[config.mk]
export PLATFORM = asap7
export DESIGN_NAME = localbus_dma_flat
export DESIGN_NICKNAME = d
export VERILOG_FILES = /design/src/rtl/localbus_dma_if.sv /design/src/rtl/localbus_dma.sv /design/src/flat_wrapper.sv
export SDC_FILE = /design/constraint.sdc
export NUM_CORES = 1
export LEC_CHECK = 0
export BUFFER_PORTS_ARGS = -buffer_cell BUFx2_ASAP7_75t_R
export CORE_UTILIZATION = 60
export CORNER = BC
export DETAILED_ROUTE_END_ITERATION = 8
export HOLD_SLACK_MARGIN = 3.0
export PLACE_DENSITY = 0.93
export SYNTH_ARGS = -nofsm -noshare
export SYNTH_HDL_FRONTEND = slang
export SYNTH_SLANG_ARGS = --single-unit
[constraint.sdc]
# times in ps, capacitances in fF
create_clock -name clk -period 690 [get_ports clk]
set_input_delay 69 -clock clk [delete_from_list [all_inputs] [get_ports clk]]
set_output_delay 69 -clock clk [all_outputs]
set_load 3 [all_outputs]
[src/rtl/localbus_dma_if.sv]
`default_nettype none
// ============================================================================
// Module   : localbus_dma_if
// Brief    : Control and local-bus signal bundle for localbus_dma.
// Revision : 1.0 - initial release
// ============================================================================
interface localbus_dma_if #(
    parameter int XLEN   = 32,
    parameter int LWIDTH = 16
);
    logic              start;
    logic              abort;
    logic [XLEN-1:0]   src;
    logic [XLEN-1:0]   dst;
    logic [LWIDTH-1:0] len;
    logic              busy;
    logic              done;
    logic [1:0]        err;
    logic              bus_req;
    logic              bus_gnt;
    logic [XLEN-1:0]   bus_addr;
    logic [XLEN-1:0]   bus_wdata;
    logic [2:0]        bus_we;
    logic [XLEN-1:0]   bus_rdata;

    modport master (
        input  start, abort, src, dst, len, bus_gnt, bus_rdata,
        output busy, done, err, bus_req, bus_addr, bus_wdata, bus_we
    );

    modport slave (
        output start, abort, src, dst, len, bus_gnt, bus_rdata,
        input  busy, done, err, bus_req, bus_addr, bus_wdata, bus_we
    );
endinterface
`default_nettype wire

[src/rtl/localbus_dma.sv]
`default_nettype none
// ============================================================================
// Module   : localbus_dma
// Brief    : Word-at-a-time local-bus copy engine (read src, write dst).
// Revision : 1.0 - initial release
// ============================================================================
module localbus_dma #(
    parameter int         XLEN       = 32,
    parameter int         LWIDTH     = 16,
    parameter int         RD_LATENCY = 1,      // legal range 1..3
    parameter logic [2:0] WE_WORD    = 3'b100
) (
    input  logic                 clk,
    input  logic                 rst,
    localbus_dma_if.master       dma
);

    localparam logic [2:0] c_idle    = 3'd0;
    localparam logic [2:0] c_req     = 3'd1;
    localparam logic [2:0] c_rd_addr = 3'd2;
    localparam logic [2:0] c_rd_wait = 3'd3;
    localparam logic [2:0] c_wr      = 3'd4;
    localparam logic [2:0] c_done    = 3'd5;

    localparam logic [1:0] c_lat_last  = 2'(RD_LATENCY - 1);
    localparam logic [1:0] c_err_none  = 2'b00;
    localparam logic [1:0] c_err_align = 2'b01;
    localparam logic [1:0] c_err_abort = 2'b10;

    logic [2:0]        r_state;
    logic [2:0]        w_next;
    logic [XLEN-1:0]   r_src;
    logic [XLEN-1:0]   r_dst;
    logic [XLEN-1:0]   r_data;
    logic [LWIDTH-1:0] r_rem;
    logic [1:0]        r_lat;
    logic [1:0]        r_err;

    logic w_misaligned;
    logic w_active;
    logic w_rd_phase;
    logic w_wr_phase;
    logic w_lat_done;

    assign w_misaligned = (|dma.src[1:0]) | (|dma.dst[1:0]);
    assign w_rd_phase   = (r_state == c_rd_addr) || (r_state == c_rd_wait);
    assign w_wr_phase   = (r_state == c_wr);
    assign w_active     = (r_state == c_req) || w_rd_phase || w_wr_phase;
    assign w_lat_done   = (r_lat == c_lat_last);

    // Bus outputs decode from state and registers only, and are zero when
    // not driving so several masters can be OR-ed onto the same bus.
    assign dma.bus_addr  = w_rd_phase ? r_src : (w_wr_phase ? r_dst : '0);
    assign dma.bus_wdata = w_wr_phase ? r_data : '0;
    assign dma.bus_we    = w_wr_phase ? WE_WORD : 3'b000;
    assign dma.bus_req   = w_active;
    assign dma.busy      = w_active;
    assign dma.done      = (r_state == c_done);
    assign dma.err       = (r_state == c_done) ? r_err : c_err_none;

    always_ff @(posedge clk or posedge rst) begin
        if (rst) begin
            r_state <= c_idle;
        end else begin
            r_state <= w_next;
        end
    end

    always_comb begin
        w_next = r_state;
        case (r_state)
            c_idle: begin
                if (dma.start) begin
                    if (w_misaligned || (dma.len == '0)) begin
                        w_next = c_done;
                    end else begin
                        w_next = c_req;
                    end
                end
            end
            c_req: begin
                if (dma.abort)        w_next = c_done;
                else if (dma.bus_gnt) w_next = c_rd_addr;
            end
            c_rd_addr: begin
                w_next = dma.abort ? c_done : c_rd_wait;
            end
            c_rd_wait: begin
                if (dma.abort)        w_next = c_done;
                else if (w_lat_done)  w_next = c_wr;
            end
            c_wr: begin
                // Grant is only re-examined here, at a word boundary.
                if (dma.abort)                         w_next = c_done;
                else if (r_rem == LWIDTH'(1))          w_next = c_done;
                else if (dma.bus_gnt)                  w_next = c_rd_addr;
                else                                   w_next = c_req;
            end
            c_done:  w_next = c_idle;
            default: w_next = c_idle;
        endcase
    end

    always_ff @(posedge clk or posedge rst) begin
        if (rst) begin
            r_src  <= '0;
            r_dst  <= '0;
            r_data <= '0;
            r_rem  <= '0;
            r_lat  <= '0;
            r_err  <= c_err_none;
        end else begin
            case (r_state)
                c_idle: begin
                    if (dma.start) begin
                        if (w_misaligned) begin
                            r_err <= c_err_align;
                        end else begin
                            r_err <= c_err_none;
                            if (dma.len != '0) begin
                                r_src <= dma.src;
                                r_dst <= dma.dst;
                                r_rem <= dma.len;
                            end
                        end
                    end
                end
                c_req: begin
                    if (dma.abort) r_err <= c_err_abort;
                end
                c_rd_addr: begin
                    r_lat <= '0;
                    if (dma.abort) r_err <= c_err_abort;
                end
                c_rd_wait: begin
                    if (dma.abort) begin
                        r_err <= c_err_abort;
                    end else if (w_lat_done) begin
                        r_data <= dma.bus_rdata;
                    end else begin
                        r_lat <= r_lat + 2'd1;
                    end
                end
                c_wr: begin
                    // An aborted write still reaches the bus but does not advance.
                    if (dma.abort) begin
                        r_err <= c_err_abort;
                    end else begin
                        r_src <= r_src + XLEN'(4);
                        r_dst <= r_dst + XLEN'(4);
                        r_rem <= r_rem - LWIDTH'(1);
                    end
                end
                default: ;
            endcase
        end
    end

endmodule
`default_nettype wire

[src/flat_wrapper.sv]
// flat-port wrapper written by rule: the top's interface ports become plain ports
module localbus_dma_flat 
#(
    parameter int         XLEN       = 32,
    parameter int         LWIDTH     = 16,
    parameter int         RD_LATENCY = 1,                         
    parameter logic [2:0] WE_WORD    = 3'b100
)
  (clk, rst, dma_start, dma_abort, dma_src, dma_dst, dma_len, dma_bus_gnt, dma_bus_rdata, dma_busy, dma_done, dma_err, dma_bus_req, dma_bus_addr, dma_bus_wdata, dma_bus_we);
  localbus_dma_if #(.XLEN(XLEN), .LWIDTH(LWIDTH)) dma_i ();
  input  logic clk;
  input  logic rst;
  input wire logic [$bits(dma_i.start)-1:0] dma_start;
  input wire logic [$bits(dma_i.abort)-1:0] dma_abort;
  input wire logic [$bits(dma_i.src)-1:0] dma_src;
  input wire logic [$bits(dma_i.dst)-1:0] dma_dst;
  input wire logic [$bits(dma_i.len)-1:0] dma_len;
  input wire logic [$bits(dma_i.bus_gnt)-1:0] dma_bus_gnt;
  input wire logic [$bits(dma_i.bus_rdata)-1:0] dma_bus_rdata;
  output wire logic [$bits(dma_i.busy)-1:0] dma_busy;
  output wire logic [$bits(dma_i.done)-1:0] dma_done;
  output wire logic [$bits(dma_i.err)-1:0] dma_err;
  output wire logic [$bits(dma_i.bus_req)-1:0] dma_bus_req;
  output wire logic [$bits(dma_i.bus_addr)-1:0] dma_bus_addr;
  output wire logic [$bits(dma_i.bus_wdata)-1:0] dma_bus_wdata;
  output wire logic [$bits(dma_i.bus_we)-1:0] dma_bus_we;
  assign dma_i.start = dma_start;
  assign dma_i.abort = dma_abort;
  assign dma_i.src = dma_src;
  assign dma_i.dst = dma_dst;
  assign dma_i.len = dma_len;
  assign dma_i.bus_gnt = dma_bus_gnt;
  assign dma_i.bus_rdata = dma_bus_rdata;
  assign dma_busy = dma_i.busy;
  assign dma_done = dma_i.done;
  assign dma_err = dma_i.err;
  assign dma_bus_req = dma_i.bus_req;
  assign dma_bus_addr = dma_i.bus_addr;
  assign dma_bus_wdata = dma_i.bus_wdata;
  assign dma_bus_we = dma_i.bus_we;
  localbus_dma #(.XLEN(XLEN), .LWIDTH(LWIDTH), .RD_LATENCY(RD_LATENCY), .WE_WORD(WE_WORD)) u_core (.clk(clk), .rst(rst), .dma(dma_i));
endmodule
After elaboration in Yosys (flattened, before gate mapping):

Cells that the tools add are included.

* register bits after elaboration: 119
* input port bits: 117
* word-level logic and storage cells: 85

* add/sub/neg operators: 4
* equality and inequality tests: 15
* multiplexer cells: 38
* bitwise operators: 2
* reduce and logical (&&, ||, !) cells: 19

Operators with widths (count)
* 32-bit two-way mux: 11
* 32-bit one-hot mux with 2 select lines: 2
* 32-bit by 3-bit adder with 32-bit output (second input constant): 2
* 16-bit two-way mux: 4
* 16-bit one-hot mux with 2 select lines: 1
* 3-bit two-way mux: 10
* 16-bit by 1-bit equality test with 1-bit output (second input constant): 1
* 16-bit zero test: 1
* 16-bit nonzero test: 1
* 16-bit by 1-bit subtractor with 16-bit output (second input constant): 1
* 3-bit one-hot mux with 5 select lines: 1
* 2-bit two-way mux: 6
* 3-bit AND reduction: 4
* 2-bit != test (second input constant): 5
* 2-bit one-hot mux with 2 select lines: 2
* 3-bit by 2-bit equality test with 1-bit output (second input constant): 2
* 3-bit equality test (second input constant): 2
* 2-bit nonzero test: 3
* 5-bit AND reduction: 1
* 1-bit logical OR: 4
* 2-bit by 1-bit != test with 1-bit output (second input constant): 2
* 2-bit OR reduction: 2
* 4-bit OR reduction: 1
* 3-bit by 1-bit equality test with 1-bit output (second input constant): 1
* other kinds (8): 8

Depth between registers and ports, before layout:

Gate-level depths: netlist of the first run.

* depth in word-level cells: 6
* mapped depth: 9
* gate-level depth less buffers: 6

Worst setup path after synthesis of the first run:

Ideal clock, no wire load.

* kind: register to output
* from: register u_core.r_state[0]
* to: output port dma_bus_addr[16]
* arrival: 212.4 ps
* data required time: 621.0 ps
* slack: 408.6 ps
* stages on the path, launching flop included: 9
* path buffers: 4
* path through: DFFASRHQNx1 > BUFx2 > NAND2x1 > OR2x2 > INVx1 > BUFx2 > BUFx2 > BUFx2 > AO32x1

* word-level cells in the longest chain between the ends: 3
* elaborated cells between the ends (all ways): 6
* classes of those cells: eq/ne (3); mux (2); reduce/logical (1)

Ends and longest elaborated chain
* start, declared: RTL line localbus_dma.sv:30 `logic [2:0] r_state;`
* start signal, assigned: RTL line localbus_dma.sv:63 `r_state <= c_idle;`
* start signal, assigned: RTL line localbus_dma.sv:65 `r_state <= w_next;`
* 3-bit equality test: RTL line localbus_dma.sv:47 `assign w_wr_phase = (r_state == c_wr);`
* via u_core.w_wr_phase: RTL line localbus_dma.sv:42 `logic w_wr_phase;`
* 32-bit two-way mux (2 in series): RTL line localbus_dma.sv:53 `assign dma.bus_addr = w_rd_phase ? r_src : (w_wr_phase ? r_dst : '0);`
* end, declared: RTL line flat_wrapper.sv:24 `output wire logic [$bits(dma_i.bus_addr)-1:0] dma_bus_addr;`

The timed path passes the listed nets, and every way through them passes these cells.

Worst setup path in the final report of the first run:

* from: register u_core.r_state[2]
* to: output port dma_bus_addr[26]

* word-level cells in the longest chain between the ends: 3
* elaborated cells between the ends (all ways): 6
* classes of those cells: eq/ne (3); mux (2); reduce/logical (1)

Ends and longest elaborated chain (RTL line)
* 3-bit equality test or 3-bit by 2-bit equality test with 1-bit output (tied branches): localbus_dma.sv:47, localbus_dma.sv:46
* 32-bit two-way mux or 1-bit logical OR (tied branches): localbus_dma.sv:53, localbus_dma.sv:46
* 32-bit two-way mux *: localbus_dma.sv:53

Mark *: on every way between the ends. The rest lies on a longest branch, timed or not.

==> impl_metrics.yaml, run 1 <==
outcome:
  status: "complete, no violations"
power_and_ir_drop:
  power_w: 0.001762
  vdd_drop_max_v: 0.005403
  power.density_nw_per_um2: 13050
  p_sw_w: 0.0007446
  p_int_w: 0.001018
  pwr-share-seq_pct: 34.8
  comb_power_share_pct: 48.5
  p_clk_share_pct: 16.7
  switching_share_pct: 42.25
  leakagePower_nw: 63.24
route:
  first_pass_iters: 4
  dr_total_vias: 9483
  wl_m4_um: 416
  drc: 0
  wl_m2_um: 791
  drt_wl_total_mm: 2.638
  wl_m3_mm: 1.307
  drtIter0Drc: 346
  avgViaCountPerCell: 7.956
  ant_nets: 0
  routedWlPerCell_um: 2.213
placed_design:
  place_congestion: 0.6224
  post_dp_cell_area_um2: 128.8
  io_buffers: 186
  hpwl_mm: 1.839
layout:
  fill_cells: 890
  regArea_um2: 45.11
  num_antenna_cells: 0
  nNetsFinal: 1196
  layout-drive-gt1-share_pct: 33.61
  utilization_pct: 73.51
  fin_area_um2: 135.0
  syn_to_final_growth_pct: 20.66
  multiInputGateArea_um2: 58.32
logic_synthesis:
  netlist_top_cells_area: "DFFASRHQNx1, OA21x2, AO21x1"
  synth-main-ff-cell: "DFFASRHQNx1"
  synth-seq-cells: 119
  yosys_warnings: 1
  synth_most_common_cell: "DFFASRHQNx1"
  syn_inst: 823
  synth_top_area_share_pct: 40.31
  ys_async_sr_fraction_pct: 100.0
  ys_types: 38
  ys_seq_area_share_pct: 40.31
  synth_area_um2: 111.9
  yosysTopAreaCell: "DFFASRHQNx1"
  syn_area_per_cell_um2: 0.1360
  synth_common_cells: "DFFASRHQNx1, OA21x2, AO21x1"
timing:
  rsz0062_at_grt: "false"
  fin_skew_ps: 4.787
  fin_crit_sh_pct: 73.20
  setup_viol: 0
  hold_violations: 0
  worst_slew_margin_rel_pct: 3.713
  max_freq_mhz: 1980
  period_minus_slack_ps: 505.1
  final_max_slew_viol_count: 0
  worst_slew_pin_slew_ps: 308.1
  finalSetupTns_ps: 0
grt:
  grt_max_degree: 132
  grt_pass1_vias: 8480
  grt_util_all_layers_pct: 12.83
  grt_pass1_wl_mm: 4.123
  overflow: 0
setup_path:
  cp_cell_sequence: "OR2x4 -> BUFx6f -> OAI22x1 -> BUFx2"
  cp.required_ps: 621
  critPathMaxFanout: 131
  cp.arrival_ps: 436
  cp-start-kind: "register"
  crit_type: "register to primary output"
  r2r_cells: 5
  endpoint_kind: "primary output"
  max_stage_delay_ps: 97
  cp_slowest_cell: "DFFASRHQNx1"
die:
  die_area_um2: 245.1
  dieHeight_um: 15.66
  row_count: 50
  initial_utilization_pct: 60.92
  die_width_um: 15.66
  ioPinCount: 189
  coreArea_um2: 183.7
clock_network:
  cts.sinks: 119
  cts_made_buffers: 17
  clock_path_buffers: 2
  h-tree-depth: 4
  postCtsHoldBufs: 0
  clk_pin_slew_ps: 14
  clock_latency_ps: 63
  cts_root_buf: "BUFx4"
  postCtsSetupRepairBufs: 0
  cts-resized-gates: 0
  tritoncts: "done"
hold_path:
  hold_path_class: "primary input to register"
  hold_path_depth: 3
job:
  drv_cap: 0
## power groups by stage
stage                     registers (W)  logic, W  clock network, W
after floorplan                0.000572  0.000740                 0
after global placement         0.000612  0.000830                 0
after detailed placement       0.000614  0.000839                 0
after CTS                      0.000610  0.000842          0.000294
after global routing           0.000621  0.000886          0.000304
final                          0.000614  0.000855          0.000294
## layer usage
layer  vias up  GRT usage, %
M7           -             0
M6           0             0
M5           2         4.001
M4         153         4.685
M3         984         25.26
M2        4971         29.12
M1        3373             -
## sequential cells by signal, summed over array words and instances, names as in the netlist
name / cells
u_core.r_lat: 2
u_core.r_data: 32
u_core.r_dst: 32
u_core.r_src: 32
u_core.r_rem: 16
u_core.r_state: 3
u_core.r_err: 2
## per-stage QoR
step	setup WS [ps]	hold slack [ps]	instances
6_report	184.9	18.38	1192
3_3_place_gp	303.0	38.71	1160
3_5_place_dp	298.4	39.37	1160
5_1_grt	207.4	15.43	1192
4_1_cts	239.5	16.89	1192
2_1_floorplan	400.5	37.25	942
## worst max-delay path: cells and delay by family (launching register included)
| kind | cells | cell delay (ps) |
|---|---|---|
| AO/OA/AOI/OAI | 1 | 38 |
| buffers and inverters | 2 | 75 |
| flip-flops | 1 | 97 |
| AND/OR/NAND/NOR | 1 | 60 |
## cell families (layout without fill, tap and decap cells)
logic type | Yosys count | after routing | synth area share [%]
xor gates and xnor gates | 3 | 3 | 0.4299
and+or+nand+nor | 229 | 229 | 19.01
adders and majority gates | 1 | 1 | 0.1172
other | 2 | 121 | 0.07817
buffers and inverters | 143 | 293 | 7.556
AOI/OAI and AO/OA | 326 | 326 | 32.50
DFF | 119 | 119 | 40.31
## layout by cell type, fill, tap and decap left out, types with 2 or more instances in the layout
cell	count
AO21x1	75
CKINVDCx6p67	4
AO22x1	39
TIEHIx1	119
NAND2x1	44
NOR3x1	3
OR4x2	4
OA211x2	7
AO221x2	2
OAI21x1	11
INVx3	2
OR4x1	18
INVx5	6
AOI21x1	18
AND4x1	10
AOI22x1	10
OR2x4	3
TIELOx1	2
BUFx3	4
BUFx2	186
XNOR2x2	2
OAI22x1	29
AND2x2	16
INVx1	68
OR2x2	5
AND3x1	19
NOR2x1	65
INVx2	2
CKINVDCx5p33	2
OR3x4	2
BUFx10	16
AO32x1	37
OR3x1	27
OA21x2	95
OR5x1	11
DFFASRHQNx1	119
## worst paths after layout
check | to | slack, ps | start
setup / recovery | dma_bus_addr[26] | 185 | u_core.r_state[2]
hold / removal | u_core.r_rem[14] | 18 | dma_len[14]
setup reg to reg | u_core.r_dst[29] | 255 | u_core.r_state[2]
hold reg to reg | u_core.r_rem[11] | 40 | u_core.r_rem[11]
max in group asynchronous | u_core.r_src[15] | 508 | rst
min in group asynchronous | u_core.r_data[7] | 38 | rst
## final cells by class
| cell class | count | share of cell area, % |
|---|---|---|
| tie | 121 | 3.919 |
| multi-input combinational | 559 | 43.19 |
| tap | 100 | 2.159 |
| sequential | 119 | 33.41 |
| clock buffer | 17 | 2.494 |
| timing repair buffer | 191 | 10.41 |
| clock inverter | 15 | 2.138 |
| inverter | 70 | 2.289 |
Power figures use the tool's default switching activity.
==> inputs of run 2 (changes only) <==
CORE_UTILIZATION = 56   (was 60)
PLACE_DENSITY = 0.89   (was 0.93)
clock period = 470 ps   (was 690 ps; I/O delays follow)
==> impl_metrics.yaml, run 2 (synthesis gave the netlist of run 1 again) <==
outcome:
  status: "complete, no violations"
die:
  coreArea_um2: 197.9
  initial_utilization_pct: 56.56
  die_area_um2: 260.4
  row_count: 52
  ioPinCount: 189
  die_width_um: 16.14
  dieHeight_um: 16.14
timing:
  finalSetupTns_ps: 0
  fin_skew_ps: 8.397
  setup_viol: 0
  worst_slew_margin_rel_pct: 25.08
  final_max_slew_viol_count: 0
  period_minus_slack_ps: 419.0
  worst_hold_slack_ps: 4.463
  fin_crit_sh_pct: 89.15
  rsz0062_at_grt: "false"
  worst_slew_pin_slew_ps: 239.7
  hold_violations: 0
  max_freq_mhz: 2387
setup_path:
  cp.required_ps: 423
  setup.worst_path.start: "u_core.r_state[0]"
  endpoint_kind: "primary output"
  max_stage_delay_ps: 68
  crit_type: "register to primary output"
  reg2reg_to: "u_core.r_src[4]"
  r2r_slack_ps: 110
  cp_cell_sequence: "NAND2x1 -> OR2x4 -> INVx2 -> AO32x1 -> BUFx2"
  r2r_start: "u_core.r_state[2]"
  critical_path.endpoint: "dma_bus_addr[4]"
  r2r_cells: 7
  cp-start-kind: "register"
  critPathMaxFanout: 65
  cp.arrival_ps: 372
  cp_slowest_cell: "INVx2"
layout:
  fill_cells: 953
  num_antenna_cells: 0
  final_common_cell: "BUFx2"
  layout-drive-gt1-share_pct: 36.57
  final_cell_mix: "BUFx2, DFFASRHQNx1, TIEHIx1"
  reg_top3: "u_core.r_data: 32 flops, u_core.r_dst: 32 flops, u_core.r_src: 32 flops"
  nNetsFinal: 1247
  stdcell_count: 1247
  syn_to_final_growth_pct: 24.36
route:
  drtIter0Drc: 327
  avgViaCountPerCell: 7.821
  dr_total_vias: 9753
  first_pass_iters: 5
  drt_wl_total_mm: 2.813
  routedWlPerCell_um: 2.256
  drc: 0
  ant_nets: 0
clock_network:
  h-tree-depth: 4
  postCtsHoldBufs: 45
  cts-resized-gates: 0
  clock_path_buffers: 2
  tritoncts: "done"
  postCtsSetupRepairBufs: 0
  clk_pin_slew_ps: 15
  cts_root_buf: "BUFx4"
  clock_latency_ps: 67
  cts_made_buffers: 17
  cts.sinks: 119
grt:
  grt_max_degree: 127
  grt_util_all_layers_pct: 12.91
  grt_pass1_vias: 8866
  overflow: 0
  grt_pass1_wl_mm: 4.403
placed_design:
  hpwl_mm: 1.912
  place_congestion: 0.5832
  io_buffers: 186
  dp.cells: 1169
job:
  drv_cap: 0
hold_path:
  hold_path_class: "primary input to register"
  hp-start: "dma_dst[13]"
power_and_ir_drop:
  vdd_drop_max_v: 0.004979
  power.density_nw_per_um2: 18670
  leakagePower_nw: 65.82
## run 2: cell types whose count changed in the layout (fill, tap and decap cells not counted), sizes merged
| cell | change |
|---|---|
| BUF | +51 |
| CKINVDC | +1 |
| INV | -1 |
## run 2: cell type report
cell class | count | area, um2 | area share (%)
multi-input combinational | 559 | 58.32 | 41.90
tie | 121 | 5.293 | 3.803
clock inverter | 15 | 3.062 | 2.200
sequential | 119 | 45.11 | 32.41
inverter | 70 | 3.091 | 2.221
timing repair buffer | 242 | 17.90 | 12.86
tap | 104 | 3.033 | 2.179
clock buffer | 17 | 3.368 | 2.420
## run 2: per-layer routing
| metal | share of wire [%] | vias to the layer above | routed length (um) | GRT usage, % |
|---|---|---|---|---|
| M1 | - | 3475 | - | - |
| M7 | 0 | - | 0 | 0 |
| M4 | 13 | 140 | 377 | 3.855 |
| M3 | 52 | 920 | 1449 | 26.96 |
| M2 | 31 | 5218 | 861 | 28.16 |
| M6 | 0 | 0 | 0 | 0 |
| M5 | 4.4 | 0 | 124 | 4.082 |
## run 2: how the worst min path moves through the flow
stage,cells past startpoint,to,slack (ps)
detailed placement,1,u_core.r_rem[11],39
CTS,4,u_core.r_src[9],7
floorplan,1,u_core.r_rem[11],37
global placement,1,u_core.r_rem[11],39
finish,3,u_core.r_dst[13],4
global route,3,u_core.r_dst[13],3
## run 2: worst max-delay path, delay by kind of cell, from the launching register on
kind            cells  cell delay, ps
buf+inv             2              87
simple gates        2              80
flops               1              64
compound gates      1              50
## run 2: per-stage QoR
step | utilization (%) | power [W] | cell area (um2) | setup WS, ps
after floorplan | - | 0.001926 | 117.1 | 202.5
after global placement | 65.39 | 0.002113 | 129.4 | 131.7
after detailed placement | 65.39 | 0.002132 | 129.4 | 127.4
after CTS | 70.30 | 0.002571 | 139.1 | 64.84
after global routing | 70.34 | 0.002667 | 139.2 | 39.97
final | 70.34 | 0.002598 | 139.2 | 50.99
## run 2: power breakdown
group          internal, W  switching (W)
sequential        0.000650       0.000241
clock             0.000228       0.000205
combinational     0.000612       0.000662
total              0.00149        0.00111
==> inputs of run 3 (changes only) <==
CORE_ASPECT_RATIO = 0.8   (was unset)
==> impl_metrics.yaml, run 3 (synthesis gave the netlist of run 1 again) <==
grt:
  grt_pass1_vias: 8614
  grt_max_degree: 64
  grt_util_all_layers_pct: 12.75
  grt_util_m3_pct: 23.96
  grtUsagem4_pct: 4.599
  top_usage_layer: "M2"
  use_m2_pct: 30.42
  overflow: 0
  grt_pass1_wl_mm: 4.331
power_and_ir_drop:
  power_w: 0.002589
  vdd_drop_max_v: 0.006890
  pwr-share-seq_pct: 34.3
  leakagePower_nw: 66.17
  p_sw_w: 0.001095
  comb_power_share_pct: 49.0
  p_int_w: 0.001494
  switching_share_pct: 42.31
  power.density_nw_per_um2: 18740
  p_clk_share_pct: 16.6
setup_path:
  cp-start-kind: "register"
  cp.required_ps: 423
  critPathMaxFanout: 61
  cp.arrival_ps: 412
  crit_type: "register to primary output"
  endpoint_kind: "primary output"
route:
  drt_wl_total_mm: 2.770
  routedWlPerCell_um: 2.241
  avgViaCountPerCell: 7.859
  dr_total_vias: 9714
  drtIter0Drc: 224
  first_pass_iters: 4
  ant_nets: 0
  drc: 0
layout:
  utilization_pct: 70.55
  syn_to_final_growth_pct: 23.45
  final_cell_mix: "BUFx2, DFFASRHQNx1, TIEHIx1"
  layout-drive-gt1-share_pct: 36.63
  final_common_cell: "BUFx2"
  reg_top3: "u_core.r_data: 32 flops, u_core.r_dst: 32 flops, u_core.r_src: 32 flops"
  num_antenna_cells: 0
  nNetsFinal: 1248
  fill_cells: 978
clock_network:
  postCtsSetupRepairBufs: 0
  clk_pin_slew_ps: 13
  clock_path_buffers: 2
  clock_latency_ps: 63
  h-tree-depth: 4
  cts_root_buf: "BUFx4"
  cts-resized-gates: 0
  tritoncts: "done"
  postCtsHoldBufs: 45
  cts.sinks: 119
  cts_made_buffers: 17
die:
  row_count: 46
  die_area_um2: 260.7
  initial_utilization_pct: 57.15
  ioPinCount: 189
  die_width_um: 17.81
  dieHeight_um: 14.64
  coreArea_um2: 195.8
timing:
  fin_crit_sh_pct: 97.68
  worst_slew_margin_rel_pct: 39.57
  hold_violations: 0
  max_freq_mhz: 2178
  fin_skew_ps: 5.105
  final_max_slew_viol_count: 0
  setup_viol: 0
  rsz0062_at_grt: "false"
  finalSetupTns_ps: 0
  period_minus_slack_ps: 459.1
  worst_slew_pin_slew_ps: 193.4
outcome:
  status: "complete, no violations"
hold_path:
  hold_path_class: "primary input to register"
placed_design:
  hpwl_mm: 1.939
  io_buffers: 186
  place_congestion: 0.5906
job:
  drv_cap: 0
-- run 3: cell count changes in the layout (fill, tap and decap cells not counted) --
cell	before	now
INVx3	1	2
BUFx3	8	9
INVx5	5	7
CKINVDCx5p33	5	3
BUFx6f	2	3
CKINVDCx6p67	2	0
BUFx12	0	1
BUFx2	232	231
-- run 3: power groups by stage --
stage          Combinational (W)  Sequential, W  Clock (W)
6_report                 0.00127       0.000889   0.000431
5_1_grt                  0.00131       0.000900   0.000446
4_1_cts                  0.00126       0.000884   0.000433
3_5_place_dp             0.00124       0.000890          0
3_3_place_gp             0.00123       0.000886          0
2_1_floorplan            0.00109       0.000839          0
-- run 3: final cells by class --
class | count | area [um2] | area share (%)
clock buffers | 18 | 3.601 | 2.607
clock inverters | 14 | 1.997 | 1.446
inverters | 70 | 3.091 | 2.237
multi-input cells | 559 | 58.32 | 42.21
flip-flops and latches | 119 | 45.11 | 32.65
well taps | 92 | 2.683 | 1.942
tie cells | 121 | 5.293 | 3.831
repair buffers | 243 | 18.06 | 13.08
-- run 3: worst max-delay path: stages, from the launching register on --
cell,delay [ps]
DFFASRHQNx1,63
NAND2x1,35
OR2x4,49
INVx2,86
AO32x1,49
BUFx2,18
-- run 3: path summary, 6_finish.rpt --
check / from / to / slack, ps / depth (start not counted)
max in group asynchronous: rst / u_core.r_dst[14] / 340 / 3
min reg2reg: u_core.r_rem[11] / u_core.r_rem[11] / 41 / 1
min: dma_src[4] / u_core.r_src[4] / 8 / 3
max reg2reg: u_core.r_state[0] / u_core.r_rem[15] / 70 / 7
min in group asynchronous: rst / u_core.r_data[19] / 27 / 2
max: u_core.r_state[0] / dma_bus_addr[5] / 11 / 5
-- run 3: routing by layer --
metal | routed length (um) | vias to the layer above | part of all wire (%)
M3 | 1288 | 948 | 46
M1 | - | 3477 | -
M7 | 0 | - | 0
M4 | 412 | 147 | 15
M5 | 123 | 2 | 4.4
M2 | 940 | 5140 | 34
M6 | 5 | 0 | 0.18
-- run 3: metrics by stage --
stage	cell area [um2]	hold WS (ps)	cells	setup slack, ps
finish	138.2	8.234	1236	10.89
global route	138.2	6.018	1236	6.704
CTS	138.2	7.388	1236	46.83
global placement	129.3	38.59	1159	113.6
floorplan	117.1	37.25	942	202.5
detailed placement	129.3	39.24	1159	108.0
